### config.mk
export PLATFORM = asap7
export DESIGN_NAME = bingo_round_ctrl_flat
export DESIGN_NICKNAME = d
export VERILOG_FILES = /design/src/rtl/bingo_pkg.sv /design/src/rtl/bingo_round_ctrl_if.sv /design/src/rtl/counter.sv /design/src/rtl/bingo_round_ctrl.sv /design/src/flat_wrapper.sv
export SDC_FILE = /design/constraint.sdc
export NUM_CORES = 1
export LEC_CHECK = 0
export BUFFER_PORTS_ARGS = -buffer_cell BUFx2_ASAP7_75t_R
export CORE_MARGIN = 1
export CORE_UTILIZATION = 50
export CORNER = TC
export DETAILED_ROUTE_END_ITERATION = 10
export MAX_ROUTING_LAYER = M5
export PLACE_DENSITY = 0.73
export SLEW_MARGIN = 20
export SYNTH_ARGS = -nofsm -noshare
export SYNTH_HDL_FRONTEND = slang
export SYNTH_SLANG_ARGS = --single-unit
### constraint.sdc
# times in ps, capacitances in fF
create_clock -name clk -period 360 [get_ports clk]
set_input_delay 0 -clock clk [delete_from_list [all_inputs] [get_ports clk]]
set_output_delay 0 -clock clk [all_outputs]
set_load 1 [all_outputs]
### src/rtl/bingo_pkg.sv
// Shared definitions for the bingo round controller.
//   state_t            : controller state encoding
//   DELETED_VALUE      : card value that marks a deleted (already matched) cell
//   DEFAULT_TICK_COUNT : blink half-period in clock cycles (1 s at 50 MHz)
package bingo_pkg;

  typedef enum logic [2:0] {
    ST_IDLE,
    ST_WAIT_DRAW,
    ST_LOAD,
    ST_READ,
    ST_CMP,
    ST_MARK,
    ST_CHECK,
    ST_DONE
  } state_t;

  localparam int DELETED_VALUE      = 0;
  localparam int DEFAULT_TICK_COUNT = 50_000_000;

endpackage

### src/rtl/bingo_round_ctrl_if.sv
// Card RAM bus between the round controller and the shared card RAM.
//   ram_addr        : cell address (controller -> RAM)
//   ram_write_en    : write strobe; the written value is always the deleted value
//   ram_delete      : same as ram_write_en, for RAMs that take a delete strobe
//   ram_read_number : read data, valid one cycle after ram_addr (RAM -> controller)
interface bingo_round_ctrl_if #(
  parameter int DATA_WIDTH = 8,
  parameter int ADDR_WIDTH = 4
);

  logic [ADDR_WIDTH-1:0] ram_addr;
  logic                  ram_write_en;
  logic                  ram_delete;
  logic [DATA_WIDTH-1:0] ram_read_number;

  modport master (
    output ram_addr,
    output ram_write_en,
    output ram_delete,
    input  ram_read_number
  );

  modport slave (
    input  ram_addr,
    input  ram_write_en,
    input  ram_delete,
    output ram_read_number
  );

endinterface

### src/rtl/counter.sv
// Generic up-counter, 0..MAX-1 with wrap.
//   clk, rstn : clock, synchronous active-low reset
//   clr       : synchronous clear, wins over en
//   en        : count enable
//   count     : current count
module counter #(
  parameter int WIDTH = 4,
  parameter int MAX   = 16
) (
  input  logic             clk,
  input  logic             rstn,
  input  logic             clr,
  input  logic             en,
  output logic [WIDTH-1:0] count
);

  localparam logic [WIDTH-1:0] LAST = WIDTH'(MAX - 1);

  logic [WIDTH-1:0] count_q;
  logic [WIDTH-1:0] count_d;

  always_comb begin
    count_d = count_q;
    if (clr) begin
      count_d = '0;
    end else if (en) begin
      count_d = (count_q == LAST) ? '0 : count_q + WIDTH'(1);
    end
  end

  always_ff @(posedge clk) begin
    if (!rstn) count_q <= '0;
    else       count_q <= count_d;
  end

  assign count = count_q;

endmodule

### src/rtl/bingo_round_ctrl.sv
// Bingo round controller: per draw, latches the number, scans every card cell,
// deletes and marks each match, then reports all players with a complete card.
//   clk, rstn        : clock, synchronous active-low reset
//   start_game       : leave IDLE
//   abort            : return to IDLE from any state, suppressing any RAM write
//   next_edge        : one-cycle draw pulse, honoured only in WAIT_DRAW
//   guessed_number   : drawn number, sampled in LOAD
//   ram              : card RAM bus (master side)
//   game_state       : marked-cell bitmap
//   winners          : complete-card flags, valid while endgame
//   guessed_number_r : latched draw
//   enable_displays  : high while reading/comparing cells
//   draw_ignored     : pulse when a draw of 0 is rejected
//   busy             : high from LOAD through CHECK
//   toggle_1s        : blink output, toggles every TICK_COUNT cycles in WAIT_DRAW
//   endgame          : high in DONE
module bingo_round_ctrl
  import bingo_pkg::*;
#(
  parameter int DATA_WIDTH       = 8,
  parameter int NUM_PLAYERS      = 2,
  parameter int CELLS_PER_PLAYER = 8,
  parameter int NUM_CELLS        = NUM_PLAYERS * CELLS_PER_PLAYER,
  parameter int ADDR_WIDTH       = (NUM_CELLS > 1) ? $clog2(NUM_CELLS) : 1,
  parameter int TICK_COUNT       = DEFAULT_TICK_COUNT
) (
  input  logic                    clk,
  input  logic                    rstn,
  input  logic                    start_game,
  input  logic                    abort,
  input  logic                    next_edge,
  input  logic [DATA_WIDTH-1:0]   guessed_number,
  bingo_round_ctrl_if.master      ram,
  output logic [NUM_CELLS-1:0]    game_state,
  output logic [NUM_PLAYERS-1:0]  winners,
  output logic [DATA_WIDTH-1:0]   guessed_number_r,
  output logic                    enable_displays,
  output logic                    draw_ignored,
  output logic                    busy,
  output logic                    toggle_1s,
  output logic                    endgame
);

  localparam int TICK_WIDTH = (TICK_COUNT > 1) ? $clog2(TICK_COUNT) : 1;

  state_t                  state_q, state_d;
  logic [DATA_WIDTH-1:0]   guessed_q, guessed_d;
  logic [NUM_CELLS-1:0]    game_state_q, game_state_d;
  logic [NUM_PLAYERS-1:0]  winners_q, winners_d;
  logic                    toggle_q, toggle_d;

  logic [ADDR_WIDTH-1:0]   addr;
  logic [TICK_WIDTH-1:0]   tick_cnt;
  logic                    addr_clr, addr_en, tick_en, tick_wrap;
  logic                    last_cell, match, draw_is_zero, write_en;
  logic [NUM_PLAYERS-1:0]  card_full;

  // Explicit compare against the last index so non-power-of-2 depths stop in range.
  assign last_cell    = (addr == ADDR_WIDTH'(NUM_CELLS - 1));
  assign match        = (ram.ram_read_number == guessed_q);
  assign draw_is_zero = (guessed_number == DATA_WIDTH'(DELETED_VALUE));
  assign tick_wrap    = (tick_cnt == TICK_WIDTH'(TICK_COUNT - 1));

  always_comb begin
    card_full = '0;
    for (int p = 0; p < NUM_PLAYERS; p++) begin
      card_full[p] = &game_state_q[p*CELLS_PER_PLAYER +: CELLS_PER_PLAYER];
    end
  end

  counter #(.WIDTH(ADDR_WIDTH), .MAX(NUM_CELLS)) u_addr_cnt (
    .clk   (clk),
    .rstn  (rstn),
    .clr   (addr_clr),
    .en    (addr_en),
    .count (addr)
  );

  // Never cleared outside reset: the blink phase resumes after each scan.
  counter #(.WIDTH(TICK_WIDTH), .MAX(TICK_COUNT)) u_blink_cnt (
    .clk   (clk),
    .rstn  (rstn),
    .clr   (1'b0),
    .en    (tick_en),
    .count (tick_cnt)
  );

  // State register
  always_ff @(posedge clk) begin
    if (!rstn) state_q <= ST_IDLE;
    else       state_q <= state_d;
  end

  // Next-state logic; abort overrides every transition
  always_comb begin
    state_d = state_q;
    if (abort) begin
      state_d = ST_IDLE;
    end else begin
      case (state_q)
        ST_IDLE:      if (start_game) state_d = ST_WAIT_DRAW;
        ST_WAIT_DRAW: if (next_edge)  state_d = ST_LOAD;
        ST_LOAD:      state_d = draw_is_zero ? ST_WAIT_DRAW : ST_READ;
        ST_READ:      state_d = ST_CMP;
        ST_CMP: begin
          if (match)          state_d = ST_MARK;
          else if (last_cell) state_d = ST_CHECK;
          else                state_d = ST_READ;
        end
        ST_MARK:      state_d = last_cell ? ST_CHECK : ST_READ;
        ST_CHECK:     state_d = (|card_full) ? ST_DONE : ST_WAIT_DRAW;
        ST_DONE:      state_d = ST_DONE;
        default:      state_d = ST_IDLE;
      endcase
    end
  end

  // Output / control decode
  always_comb begin
    write_en        = (state_q == ST_MARK) && !abort;
    enable_displays = (state_q == ST_READ) || (state_q == ST_CMP);
    busy            = (state_q == ST_LOAD) || (state_q == ST_READ) || (state_q == ST_CMP) ||
                      (state_q == ST_MARK) || (state_q == ST_CHECK);
    endgame         = (state_q == ST_DONE);
    draw_ignored    = (state_q == ST_LOAD) && draw_is_zero;
    addr_clr        = (state_q == ST_IDLE) || (state_q == ST_WAIT_DRAW);
    addr_en         = !abort && !last_cell &&
                      (((state_q == ST_CMP) && !match) || (state_q == ST_MARK));
    tick_en         = (state_q == ST_WAIT_DRAW);
  end

  always_comb begin
    guessed_d    = guessed_q;
    game_state_d = game_state_q;
    winners_d    = winners_q;
    toggle_d     = toggle_q ^ (tick_en && tick_wrap);
    if (state_q == ST_LOAD) guessed_d = guessed_number;
    if (abort || (state_q == ST_IDLE)) begin
      game_state_d = '0;
      winners_d    = '0;
    end else if (state_q == ST_MARK) begin
      for (int i = 0; i < NUM_CELLS; i++) begin
        if (addr == ADDR_WIDTH'(i)) game_state_d[i] = 1'b1;
      end
    end else if (state_q == ST_CHECK) begin
      winners_d = card_full;
    end
  end

  always_ff @(posedge clk) begin
    if (!rstn) begin
      guessed_q    <= '0;
      game_state_q <= '0;
      winners_q    <= '0;
      toggle_q     <= 1'b0;
    end else begin
      guessed_q    <= guessed_d;
      game_state_q <= game_state_d;
      winners_q    <= winners_d;
      toggle_q     <= toggle_d;
    end
  end

  assign ram.ram_addr     = addr;
  assign ram.ram_write_en = write_en;
  assign ram.ram_delete   = write_en;

  assign game_state       = game_state_q;
  assign winners          = winners_q;
  assign guessed_number_r = guessed_q;
  assign toggle_1s        = toggle_q;

endmodule

### src/flat_wrapper.sv
// flat-port wrapper written by rule: the top's interface ports become plain ports
module bingo_round_ctrl_flat import bingo_pkg::*;
#(
  parameter int DATA_WIDTH       = 8,
  parameter int NUM_PLAYERS      = 2,
  parameter int CELLS_PER_PLAYER = 8,
  parameter int NUM_CELLS        = NUM_PLAYERS * CELLS_PER_PLAYER,
  parameter int ADDR_WIDTH       = (NUM_CELLS > 1) ? $clog2(NUM_CELLS) : 1,
  parameter int TICK_COUNT       = DEFAULT_TICK_COUNT
)
  (clk, rstn, start_game, abort, next_edge, guessed_number, game_state, winners, guessed_number_r, enable_displays, draw_ignored, busy, toggle_1s, endgame, ram_ram_addr, ram_ram_write_en, ram_ram_delete, ram_ram_read_number);
  bingo_round_ctrl_if #(.DATA_WIDTH(DATA_WIDTH), .ADDR_WIDTH(ADDR_WIDTH)) ram_i ();
  input  logic clk;
  input  logic rstn;
  input  logic start_game;
  input  logic abort;
  input  logic next_edge;
  input  logic [DATA_WIDTH-1:0] guessed_number;
  output logic [NUM_CELLS-1:0] game_state;
  output logic [NUM_PLAYERS-1:0] winners;
  output logic [DATA_WIDTH-1:0] guessed_number_r;
  output logic enable_displays;
  output logic draw_ignored;
  output logic busy;
  output logic toggle_1s;
  output logic endgame;
  output wire logic [$bits(ram_i.ram_addr)-1:0] ram_ram_addr;
  output wire logic [$bits(ram_i.ram_write_en)-1:0] ram_ram_write_en;
  output wire logic [$bits(ram_i.ram_delete)-1:0] ram_ram_delete;
  input wire logic [$bits(ram_i.ram_read_number)-1:0] ram_ram_read_number;
  assign ram_ram_addr = ram_i.ram_addr;
  assign ram_ram_write_en = ram_i.ram_write_en;
  assign ram_ram_delete = ram_i.ram_delete;
  assign ram_i.ram_read_number = ram_ram_read_number;
  bingo_round_ctrl #(.DATA_WIDTH(DATA_WIDTH), .NUM_PLAYERS(NUM_PLAYERS), .CELLS_PER_PLAYER(CELLS_PER_PLAYER), .NUM_CELLS(NUM_CELLS), .ADDR_WIDTH(ADDR_WIDTH), .TICK_COUNT(TICK_COUNT)) u_core (.clk(clk), .rstn(rstn), .start_game(start_game), .abort(abort), .next_edge(next_edge), .guessed_number(guessed_number), .ram(ram_i), .game_state(game_state), .winners(winners), .guessed_number_r(guessed_number_r), .enable_displays(enable_displays), .draw_ignored(draw_ignored), .busy(busy), .toggle_1s(toggle_1s), .endgame(endgame));
endmodule
* Word level (Yosys, flattened, before mapping)
Index checks and enable logic that the tools add are counted.
** Storage, ports and cells
- Register bits :: 60
- Input port bits :: 21
- Output and inout port bits :: 37
- Logic and storage cells :: 106
** Cells by class
- Add/sub/neg operators :: 2
- Eq/ne operators :: 26
- Mux-type cells :: 9
- Bitwise gates (word level) :: 3
- Reduce and logical (&&, ||, !) cells :: 44
** Operators with widths (number)
- AND reduction 2 bit :: 18
- == test 4 bit, second input constant :: 8
- adder 26 x 1 -> 26 bit, second input constant :: 1
- == test 26 bit, second input constant :: 1
- two-way mux 26 bit :: 1
- case mux 3 bit (8 select lines) :: 1
- == test 4 x 3 -> 1 bit, second input constant :: 4
- AND reduction 8 bit :: 2
- two-way mux 3 bit :: 5
- == test 3 bit, second input constant :: 4
- == test 4 x 2 -> 1 bit, second input constant :: 2
- == test 8 bit :: 1
- zero test 8 bit :: 1
- logical OR 1 bit :: 8
- OR reduction 2 bit :: 4
- == test 3 x 2 -> 1 bit, second input constant :: 2
- logical AND 1 bit :: 6
- adder 4 x 1 -> 4 bit, second input constant :: 1
- == test 4 x 1 -> 1 bit, second input constant :: 1
- zero test 4 bit :: 1
- two-way mux 4 bit :: 1
- inequality test 2 bit, second input constant :: 2
- == test 3 x 1 -> 1 bit, second input constant :: 1
- zero test 1 bit :: 3
- 4 further kinds :: 5

* Depth between registers and ports, before layout
Gate-level depths: netlist (run 1).
- Depth in word-level cells :: 5
- Mapped depth :: 7
- Mapped depth without buffers :: 5

* Cells and area by module
From an unflattened synthesis (run 1), not the netlist that was laid out.
** Second synthesis, totals
- Cell total of the unflattened synthesis :: 388
- Area, all modules :: 47.400 um^2
** Modules (own cells, without submodules)
- bingo_round_ctrl :: instances 1, cells an instance 210, area each 25.121 um^2, sequential area each 8.748 um^2
- counter at u_core.u_blink_cnt :: instances 1, cells an instance 155, area each 19.158 um^2, sequential area each 7.582 um^2
- counter at u_core.u_addr_cnt :: instances 1, cells an instance 23, area each 3.120 um^2, sequential area each 1.166 um^2

* Worst setup path before layout (run 1)
OpenSTA, ideal clock, no wires.
- Kind :: register to register
- Start point :: register u_core.u_blink_cnt.count_q[4], in the netlist u_core.u_blink_cnt.count[4]
- End point :: register u_core.u_blink_cnt.count_q[14], in the netlist u_core.u_blink_cnt.count[14]
- Setup time :: 6.8 ps
- Arrival time :: 302.9 ps
- Required time :: 353.2 ps
- Slack :: 50.4 ps
- Cell stages (with the launch flop) :: 7
- Path buffers :: 1
- Period minus slack after synthesis :: 309.6 ps
- Cells stage by stage :: DFFHQNx1 OR5x1 OR4x1 OR5x1 AND2x2 BUFx6f OA211x2
** On the way
- Word-level cells in the longest chain between the ends :: 2
- Elaborated cells on any way between the ends :: 3
- Classes of those cells :: add/sub (1); eq/ne (1); mux (1)
** Ends and longest elaborated chain
- start: declaration :: RTL line counter.sv:19 : logic [WIDTH-1:0] count_q;
- start signal: assignment :: RTL line counter.sv:33 : else count_q <= count_d;
- adder 26 x 1 -> 26 bit / == test 26 bit (equally long branches) :: RTL line counter.sv:27 : count_d = (count_q == LAST) ? '0 : count_q + WIDTH'(1);
- two-way mux 26 bit (*) :: RTL line counter.sv:27
Every way passes the cells marked *; elsewhere a longest branch is shown, timed or not.
A chain may end at the register's enable or synchronous reset.

* Worst setup path in the final report (run 1)
- Start point :: register u_core.u_blink_cnt.count_q[4], in the netlist u_core.u_blink_cnt.count[4]
- End point :: register u_core.u_blink_cnt.count_q[13], in the netlist u_core.u_blink_cnt.count[13]
Same word-level chain as after synthesis.

==> impl_metrics.toml, run 1 <==
[run_status]
status = "finished clean"

[drt]
ant_nets = 0
vias = 3307
wl_m3_um = 394
wl_m2_um = 357
routed_wl_um = 844
vias_per_cell = 6.36
drc = 0
firstDrtPassIters = 3
wire_per_inst_um = 1.62
m4WireLength_um = 65
drt_iter0_markers = 78

[finish]
syn2layout_area_growth_pct = 21.4
final_cells = 520
drive_gt1_frac = 0.444
final_common_cell = "BUFx2"
final_nets = 467
fill_cells = 494
final_cell_mix = "BUFx2 (97), DFFHQNx1 (60), INVx1 (42), NAND2x1 (28), OR3x1 (26)"
design_area_um2 = 55.3
antenna_cells = 0
final_util = 0.616
final-seq-area_um2 = 17.5
multiInputGateArea_um2 = 25.0

[clock_tree]
ctsHtreeMaxLevel = 3
cts_tree = "done"
cts_buffers = 9
clock_path_buffers = 2
cts_resized = 0
cts.reportedPaths.clkPinSlew_ps = 32
cts_setup_buffers = 0
clk_latency_ps = 63
cts_hold_buf = 29
cts_root_buf = "BUFx2"
clock_sinks = 60

[critical_path]
worstSetupEndpointType = "flop"
crit_arrival_ps = 385
required_ps = 416
reg2reg_from = "u_core.u_blink_cnt.count[4]$_SDFFE_PN0P_"
worstRegToRegCells = 5
startpoint_type = "flop"
crit_type = "flop to flop"
crit_fanout = 11
rr_endpoint = "u_core.u_blink_cnt.count[13]$_SDFFE_PN0P_"
reg2reg_slack_ps = 32

[power_and_ir_drop]
clkPwrFrac = 0.402
seqPwrFrac = 0.487
p_comb_frac = 0.111
vdd_ir_drop_max_mv = 2.16
switchingPower_uw = 97.3
powerDensity_nw_per_um2 = 7520
power.leakage_uw = 0.0522
internal_power_uw = 319
sw_frac_of_total = 0.234

[floorplan]
initial_core_util = 0.507
die_h_um = 11.5
die_w_um = 11.5
core_um2 = 89.8
die-area_um2 = 133
io-pin-count = 58
num_rows = 35

[placement]
dp.cells = 474
gp_congestion = 0.566
placed_area_um2 = 51.2
hpwlAfterDp_um = 600
io_buffers = 57
pre_cts_slack_ps = 40.4

[sta]
post-route-period-util = 0.912
slew_violations = 0
worstMarginPinSlew_ps = 151
slew-limit-headroom = 0.529
grt_setup_unrepaired = "false"
finalSetupViolCount = 0
hold_viol = 0
setup_ws_ps = 31.7
fin_skew_ps = 7.07
period_minus_slack_ps = 328
fmax_mhz = 3050
timing.setup.tns_ps = 0

[synthesis]
synth_area_um2 = 45.6
syn_nets = 376
synth-seq-cells = 60
yosysSeqAreaShare = 0.384
ys_warn_count = 1
syn_area_per_cell_um2 = 0.128
ys_types = 25
synthCells = 355

[grt]
track_usage = 0.103
grt_max_degree = 29
grt_pass1_vias = 3232
grt_overflow_total = 0
grt_pass1_wl_mm = 1.41

[hold_path]
min-delay-start = "rstn"
whs_endpoint = "u_core.u_blink_cnt.count[5]$_SDFFE_PN0P_"
hp-class = "input pin to flop"
holdPathStages = 3

[job]
max_cap_violations = 0
worst max-delay path by stage:
stage,startpoint,end,slack (ps),cells after the start
5_1_grt,u_core.state_q[0]$_SDFFE_PP0P_,draw_ignored,18,5
4_1_cts,u_core.u_blink_cnt.count[4]$_SDFFE_PN0P_,u_core.u_blink_cnt.count[13]$_SDFFE_PN0P_,32,5
3_3_place_gp,u_core.u_blink_cnt.count[4]$_SDFFE_PN0P_,u_core.u_blink_cnt.count[13]$_SDFFE_PN0P_,44,5
6_report,u_core.u_blink_cnt.count[4]$_SDFFE_PN0P_,u_core.u_blink_cnt.count[13]$_SDFFE_PN0P_,32,5
3_5_place_dp,u_core.u_blink_cnt.count[4]$_SDFFE_PN0P_,u_core.u_blink_cnt.count[13]$_SDFFE_PN0P_,40,5
2_1_floorplan,u_core.u_blink_cnt.count[4]$_SDFFE_PN0P_,u_core.u_blink_cnt.count[14]$_SDFFE_PN0P_,50,6
power groups by stage:
stage | Combinational, uW | Clock [uW] | Sequential (uW)
6_report | 46.3 | 167 | 203
5_1_grt | 48.5 | 175 | 203
3_3_place_gp | 40.2 | 0 | 211
4_1_cts | 45.7 | 167 | 203
2_1_floorplan | 31.2 | 0 | 211
3_5_place_dp | 40.3 | 0 | 211
routing by layer:
layer | track usage | share of wire | up-vias
M7 | - | 0 | -
M6 | - | 0 | 0
M5 | 0.0216 | 0.032 | 0
M4 | 0.0306 | 0.077 | 33
M3 | 0.151 | 0.47 | 142
M2 | 0.182 | 0.42 | 1734
M1 | - | - | 1398
registers in the layout (all words and copies together) (netlist names):
| signal | cells |
|---|---|
| u_core.u_blink_cnt.count | 26 |
| u_core.game_state | 16 |
| u_core.guessed_number_r | 8 |
| u_core.u_addr_cnt.count | 4 |
| u_core.state_q | 3 |
| u_core.winners | 2 |
| u_core.toggle_1s | 1 |
logic make-up after synthesis:
| kind of cell | count (synthesis) | share of synthesized area |
|---|---|---|
| XOR/XNOR | 29 | 0.102 |
| buffers and inverters | 57 | 0.0665 |
| AND/OR/NAND/NOR | 152 | 0.308 |
| flip-flops | 60 | 0.384 |
| AO/OA/AOI/OAI | 57 | 0.139 |
final cells by class:
| class | count | share of cell area |
|---|---|---|
| well taps | 70 | 0.0369 |
| clock inverters | 1 | 0.00132 |
| multi-input cells | 238 | 0.453 |
| clock buffers | 14 | 0.0329 |
| repair buffers | 95 | 0.127 |
| inverters | 42 | 0.0332 |
| flip-flops and latches | 60 | 0.316 |
worst max-delay path: stages (launching register included):
cell and delay, ps:
DFFHQNx1 74, OR5x1 51, OR4x1 57, OR5x1 58, AND2x2 37, OA211x2 44
cell usage after synthesis:
| cell | n | area (um2) |
|---|---|---|
| AND2x2 | 18 | 1.57 |
| AND3x1 | 18 | 1.57 |
| AND4x1 | 2 | 0.204 |
| AND5x1 | 2 | 0.233 |
| AO21x1 | 7 | 0.612 |
| AO31x2 | 1 | 0.233 |
| AO32x1 | 1 | 0.117 |
| AOI21x1 | 3 | 0.350 |
| BUFx2 | 12 | 0.875 |
| BUFx3 | 2 | 0.175 |
| BUFx6f | 1 | 0.146 |
| DFFHQNx1 | 60 | 17.5 |
| INVx1 | 42 | 1.84 |
| NAND2x1 | 28 | 2.45 |
| NOR2x1 | 20 | 1.75 |
| OA211x2 | 14 | 1.63 |
| OA21x2 | 21 | 2.14 |
| OA31x2 | 1 | 0.219 |
| OAI21x1 | 9 | 1.05 |
| OR2x2 | 6 | 0.525 |
| OR3x1 | 26 | 2.27 |
| OR4x1 | 19 | 1.94 |
| OR5x1 | 13 | 1.52 |
| XNOR2x2 | 9 | 1.44 |
| XOR2x2 | 20 | 3.21 |
metrics by stage:
step,power [uW],hold WS [ps]
4_1_cts,416,0.0540
2_1_floorplan,242,9.48
3_5_place_dp,252,33.8
6_report,416,3.32
5_1_grt,426,0.906
3_3_place_gp,252,33.8
No activity file was read; power rests on OpenSTA's default activity.
==> run 2: changes to the inputs <==
--- a/config.mk
+++ b/config.mk
@@ -6,7 +6,8 @@
 export NUM_CORES = 1
 export LEC_CHECK = 0
 export BUFFER_PORTS_ARGS = -buffer_cell BUFx2_ASAP7_75t_R
-export CORE_MARGIN = 1
+export CAP_MARGIN = 15
+export CORE_MARGIN = 2
 export CORE_UTILIZATION = 50
 export CORNER = TC
 export DETAILED_ROUTE_END_ITERATION = 10
==> impl_metrics.toml, run 2 (synthesis gave the netlist of run 1 again) <==
[sta]
slew_violations = 0
finalSetupViolCount = 0
worstMarginPinSlew_ps = 148
grt_setup_unrepaired = "false"
hold_viol = 0
setup_ws_ps = 33.7
slew-limit-headroom = 0.536
timing.setup.tns_ps = 0
fmax_mhz = 3060
period_minus_slack_ps = 326
fin_skew_ps = 5.94
post-route-period-util = 0.906

[placement]
gp_congestion = 0.620
pre_cts_slack_ps = 39.2
hpwlAfterDp_um = 674
io_buffers = 57
dp.cells = 471

[critical_path]
crit_fanout = 18
path_cells = "BUFx3 > INVx1 > OR3x1 > NOR2x1 > BUFx2"
endpoint = "draw_ignored"
worstRegToRegCells = 5
startpoint = "u_core.state_q[0]$_SDFFE_PP0P_"
cp.buffers_inverters = 3
worstSetupEndpointType = "primary output"
crit_arrival_ps = 326
crit_type = "flop to primary output"
rr_endpoint = "u_core.u_blink_cnt.count[14]$_SDFFE_PN0P_"
cp_top_family = "simple AND/OR/NAND/NOR gates"
required_ps = 360
cp_slowest_cell = "OR3x1"
crit_cells = 5
reg2reg_slack_ps = 35
reg2reg_from = "u_core.u_blink_cnt.count[4]$_SDFFE_PN0P_"
slowest_delay_ps = 83
startpoint_type = "flop"

[job]
max_cap_violations = 0

[floorplan]
die_h_um = 13.5
num_rows = 34
die_w_um = 13.5
initial_core_util = 0.525
core_um2 = 86.8
io-pin-count = 58
die-area_um2 = 184

[clock_tree]
cts_tree = "done"
cts_hold_buf = 23
ctsHtreeMaxLevel = 3
clock_sinks = 60
cts.reportedPaths.clkPinSlew_ps = 30
cts_buffers = 9
cts_root_buf = "BUFx2"
cts_setup_buffers = 0
clk_latency_ps = 61
cts_resized = 0
clock_path_buffers = 2

[drt]
ant_nets = 0
wl_m2_um = 369
vias_per_cell = 6.42
wire_per_inst_um = 1.74
wl_m3_um = 397
routed_wl_um = 890
firstDrtPassIters = 4
drc = 0
m4WireLength_um = 90
drt_iter0_markers = 75
vias = 3288

[grt]
grt_pass1_wl_mm = 1.47
grt_max_degree = 29
grt_pass1_vias = 3166
track_usage = 0.0784
grt_overflow_total = 0

[power_and_ir_drop]
vdd_ir_drop_max_mv = 1.95
powerDensity_nw_per_um2 = 6730
p_comb_frac = 0.122
seqPwrFrac = 0.555
power.leakage_uw = 0.0504
sw_frac_of_total = 0.246
clkPwrFrac = 0.323
p_total_uw = 365
internal_power_uw = 275
switchingPower_uw = 90.0

[finish]
final_common_cell = "BUFx2"
syn2layout_area_growth_pct = 18.9
final_nets = 461
final_cell_mix = "BUFx2 (95), DFFHQNx1 (60), INVx1 (42), NAND2x1 (28), OR3x1 (26)"
largest_register_ffs = 26
drive_gt1_frac = 0.437
final_cells = 512
antenna_cells = 0
final_util = 0.625

[run_status]
status = "finished clean"

[hold_path]
hp-class = "input pin to flop"
[run 2: cell count changes in the layout (fill, tap and decap cells not counted)]
cell,before,now
BUFx3,7,6
BUFx10,3,1
BUFx24,1,0
BUFx2,97,95
[run 2: tightest hold or removal path, cell delays in order]
cell and delay [ps]:
BUFx2 15, BUFx2 19, BUFx2 18, OA211x2 30
[run 2: final cells by class]
class / instances / area, um2
Fill cell: 445 / 32.5
Multi-Input combinational cell: 238 / 25.0
Sequential cell: 60 / 17.5
Timing Repair Buffer: 89 / 6.58
Tap cell: 68 / 1.98
Inverter: 42 / 1.84
Clock buffer: 14 / 1.20
Clock inverter: 1 / 0.0729
[run 2: worst min-delay path by stage]
stage / end / slack, ps / from / depth (start not counted)
after global placement: u_core.u_addr_cnt.count[3]$_SDFFE_PP0P_ / 34 / abort / 3
after global routing: u_core.guessed_number_r[5]$_SDFFE_PN0P_ / 0.4 / guessed_number[5] / 4
after floorplan: ram_ram_delete / 9 / abort / 1
after CTS: u_core.guessed_number_r[4]$_SDFFE_PN0P_ / 0.7 / guessed_number[4] / 4
final: u_core.guessed_number_r[3]$_SDFFE_PN0P_ / 4 / guessed_number[3] / 4
after detailed placement: u_core.u_addr_cnt.count[3]$_SDFFE_PP0P_ / 34 / abort / 3
[run 2: power groups by stage]
stage / combinational (uW) / clock (uW) / sequential (uW)
after floorplan: 31.2 / 0 / 211
after global placement: 39.7 / 0 / 211
after detailed placement: 40.1 / 0 / 211
after CTS: 44.0 / 119 / 203
after global routing: 47.1 / 126 / 203
final: 44.6 / 118 / 203
[run 2: through the flow]
step,instance area (um2),hold slack (ps)
3_5_place_dp,51.0,33.8
3_3_place_gp,51.0,33.7
6_report,54.2,3.57
4_1_cts,54.0,0.746
5_1_grt,54.2,0.352
2_1_floorplan,45.6,9.48
[run 2: routing by layer]
layer,vias to the layer above,track usage,share of wire
M7,-,-,0
M6,0,-,0
M5,0,0.0215,0.037
M4,33,0.0280,0.10
M3,178,0.111,0.45
M2,1691,0.135,0.41
M1,1386,-,-
==> run 3: changes to the inputs <==
--- a/config.mk
+++ b/config.mk
@@ -10,9 +10,11 @@
 export CORE_MARGIN = 2
 export CORE_UTILIZATION = 50
 export CORNER = TC
+export CTS_CLUSTER_SIZE = 20
 export DETAILED_ROUTE_END_ITERATION = 10
 export MAX_ROUTING_LAYER = M5
 export PLACE_DENSITY = 0.73
+export REMOVE_ABC_BUFFERS = 1
 export SLEW_MARGIN = 20
 export SYNTH_ARGS = -nofsm -noshare
 export SYNTH_HDL_FRONTEND = slang
==> impl_metrics.toml, run 3 (synthesis gave the netlist of run 1 again) <==
[finish]
drive_gt1_frac = 0.446
final_nets = 467
final-seq-area_um2 = 17.5
largest_register_ffs = 26
fill_cells = 466
antenna_cells = 0
syn2layout_area_growth_pct = 22.0
multiInputGateArea_um2 = 25.0
final_common_cell = "BUFx2"
final_cell_mix = "BUFx2 (98), DFFHQNx1 (60), INVx1 (42), NAND2x1 (28), OR3x1 (26)"
final_cells = 519

[floorplan]
die-area_um2 = 184
die_w_um = 13.5
initial_core_util = 0.525
num_rows = 34
die_h_um = 13.5
core_um2 = 86.8
io-pin-count = 58

[sta]
grt_setup_unrepaired = "false"
hold_viol = 0
worstMarginPinSlew_ps = 150
slew_violations = 0
finalSetupViolCount = 0
timing.setup.tns_ps = 0
fin_skew_ps = 5.93
fmax_mhz = 3010
post-route-period-util = 0.923
period_minus_slack_ps = 332
slew-limit-headroom = 0.531

[placement]
io_buffers = 57
dp.cells = 471
hpwlAfterDp_um = 681
gp_congestion = 0.610

[critical_path]
worstRegToRegCells = 5
worstSetupEndpointType = "primary output"
reg2reg_from = "u_core.u_blink_cnt.count[4]$_SDFFE_PN0P_"
path_cells = "BUFx3 > INVx1 > OR3x1 > NOR2x1 > BUFx2"
crit_arrival_ps = 332
required_ps = 360
slowest_delay_ps = 81
rr_endpoint = "u_core.u_blink_cnt.count[14]$_SDFFE_PN0P_"
startpoint_type = "flop"
crit_fanout = 18
cp_slowest_cell = "OR3x1"
crit_type = "flop to primary output"
reg2reg_slack_ps = 30

[drt]
top_layer = "M5"
vias_per_cell = 6.39
routed_wl_um = 908
firstDrtPassIters = 3
drc = 0
m4WireLength_um = 71
drt_iter0_markers = 78
wl_m2_um = 369
ant_nets = 0
vias = 3319
wire_per_inst_um = 1.75
wl_m3_um = 426

[power_and_ir_drop]
vdd_ir_drop_max_mv = 2.89
power.leakage_uw = 0.0528
powerDensity_nw_per_um2 = 7870

[grt]
grt_max_degree = 29
track_usage = 0.0802
grt_pass1_vias = 3264
grt_pass1_wl_mm = 1.50
grt_overflow_total = 0

[clock_tree]
ctsHtreeMaxLevel = 3
clock_sinks = 60
cts_setup_buffers = 0
cts.reportedPaths.clkPinSlew_ps = 34
clk_latency_ps = 63
cts_tree = "done"
cts_buffers = 9
clock_path_buffers = 2
cts_root_buf = "BUFx2"

[hold_path]
hp-class = "input pin to flop"
min-delay-start = "start_game"
whs_endpoint = "u_core.state_q[1]$_SDFFE_PP0P_"
holdPathStages = 6

[run_status]
status = "finished clean"

[job]
max_cap_violations = 0
==> run 3: cell types whose count changed in the layout (fill, tap and decap cells not counted) <==
cell,before,now
BUFx10,1,2
BUFx2,95,98
BUFx24,0,2
INVx5,0,1
==> run 3: layer usage <==
layer	GRT usage	up-vias
M5	0.0195	0
M4	0.0256	40
M3	0.119	143
M1	-	1399
M2	0.136	1737
M7	-	-
M6	-	0
==> run 3: per-stage QoR <==
step / utilization / worst slack [ps] / hold WS (ps) / instance area, um2 / total power (uW)
floorplan: - / 47.1 / 1.85 / 44.4 / 239
global placement: 0.588 / 44.6 / 34.9 / 51.0 / 251
detailed placement: 0.588 / 39.1 / 36.0 / 51.0 / 252
CTS: 0.640 / 31.0 / 0.143 / 55.5 / 438
global route: 0.641 / 8.96 / 9.64 / 55.6 / 448
finish: 0.641 / 27.5 / 11.7 / 55.6 / 437
==> run 3: repair_timing <==
item / CTS / global route
endpoints found under the setup margin: 0 / 0
gates resized for setup: 0 / 0
hold buffers: 31 / 1
hold endpoints to repair: 29 / 5
==> run 3: how the worst max path moves through the flow <==
stage / from / endpoint / slack (ps) / depth (start not counted)
finish: u_core.state_q[0]$_SDFFE_PP0P_ / draw_ignored / 28 / 5
floorplan: u_core.state_q[0]$_SDFFE_PP0P_ / u_core.u_blink_cnt.count[25]$_SDFFE_PN0P_ / 47 / 5
CTS: u_core.state_q[0]$_SDFFE_PP0P_ / draw_ignored / 31 / 5
global route: u_core.state_q[0]$_SDFFE_PP0P_ / draw_ignored / 9 / 5
global placement: u_core.u_blink_cnt.count[4]$_SDFFE_PN0P_ / u_core.u_blink_cnt.count[13]$_SDFFE_PN0P_ / 45 / 5
detailed placement: u_core.u_blink_cnt.count[4]$_SDFFE_PN0P_ / u_core.u_blink_cnt.count[13]$_SDFFE_PN0P_ / 39 / 5
==> run 3: area by class of cell <==
cell class / instances / share of cell area
well taps: 68 / 0.0357
inverters: 42 / 0.0330
multi-input cells: 238 / 0.450
repair buffers: 95 / 0.126
flip-flops and latches: 60 / 0.315
clock buffers: 14 / 0.0370
clock inverters: 2 / 0.00315
==> run 3: power breakdown <==
group          switching, uW  total [uW]  internal, uW  leakage [uW]
logic                   20.4        46.2          25.8        0.0367
clock network           77.9         189           111       0.00300
registers               3.13         202           199        0.0132
==> run 3: worst max-delay path, delay by kind of cell, from the launching register on <==
kind	cells	cell delay (ps)
buffers and inverters	3	95
flip-flops	1	59
AND/OR/NAND/NOR	2	109
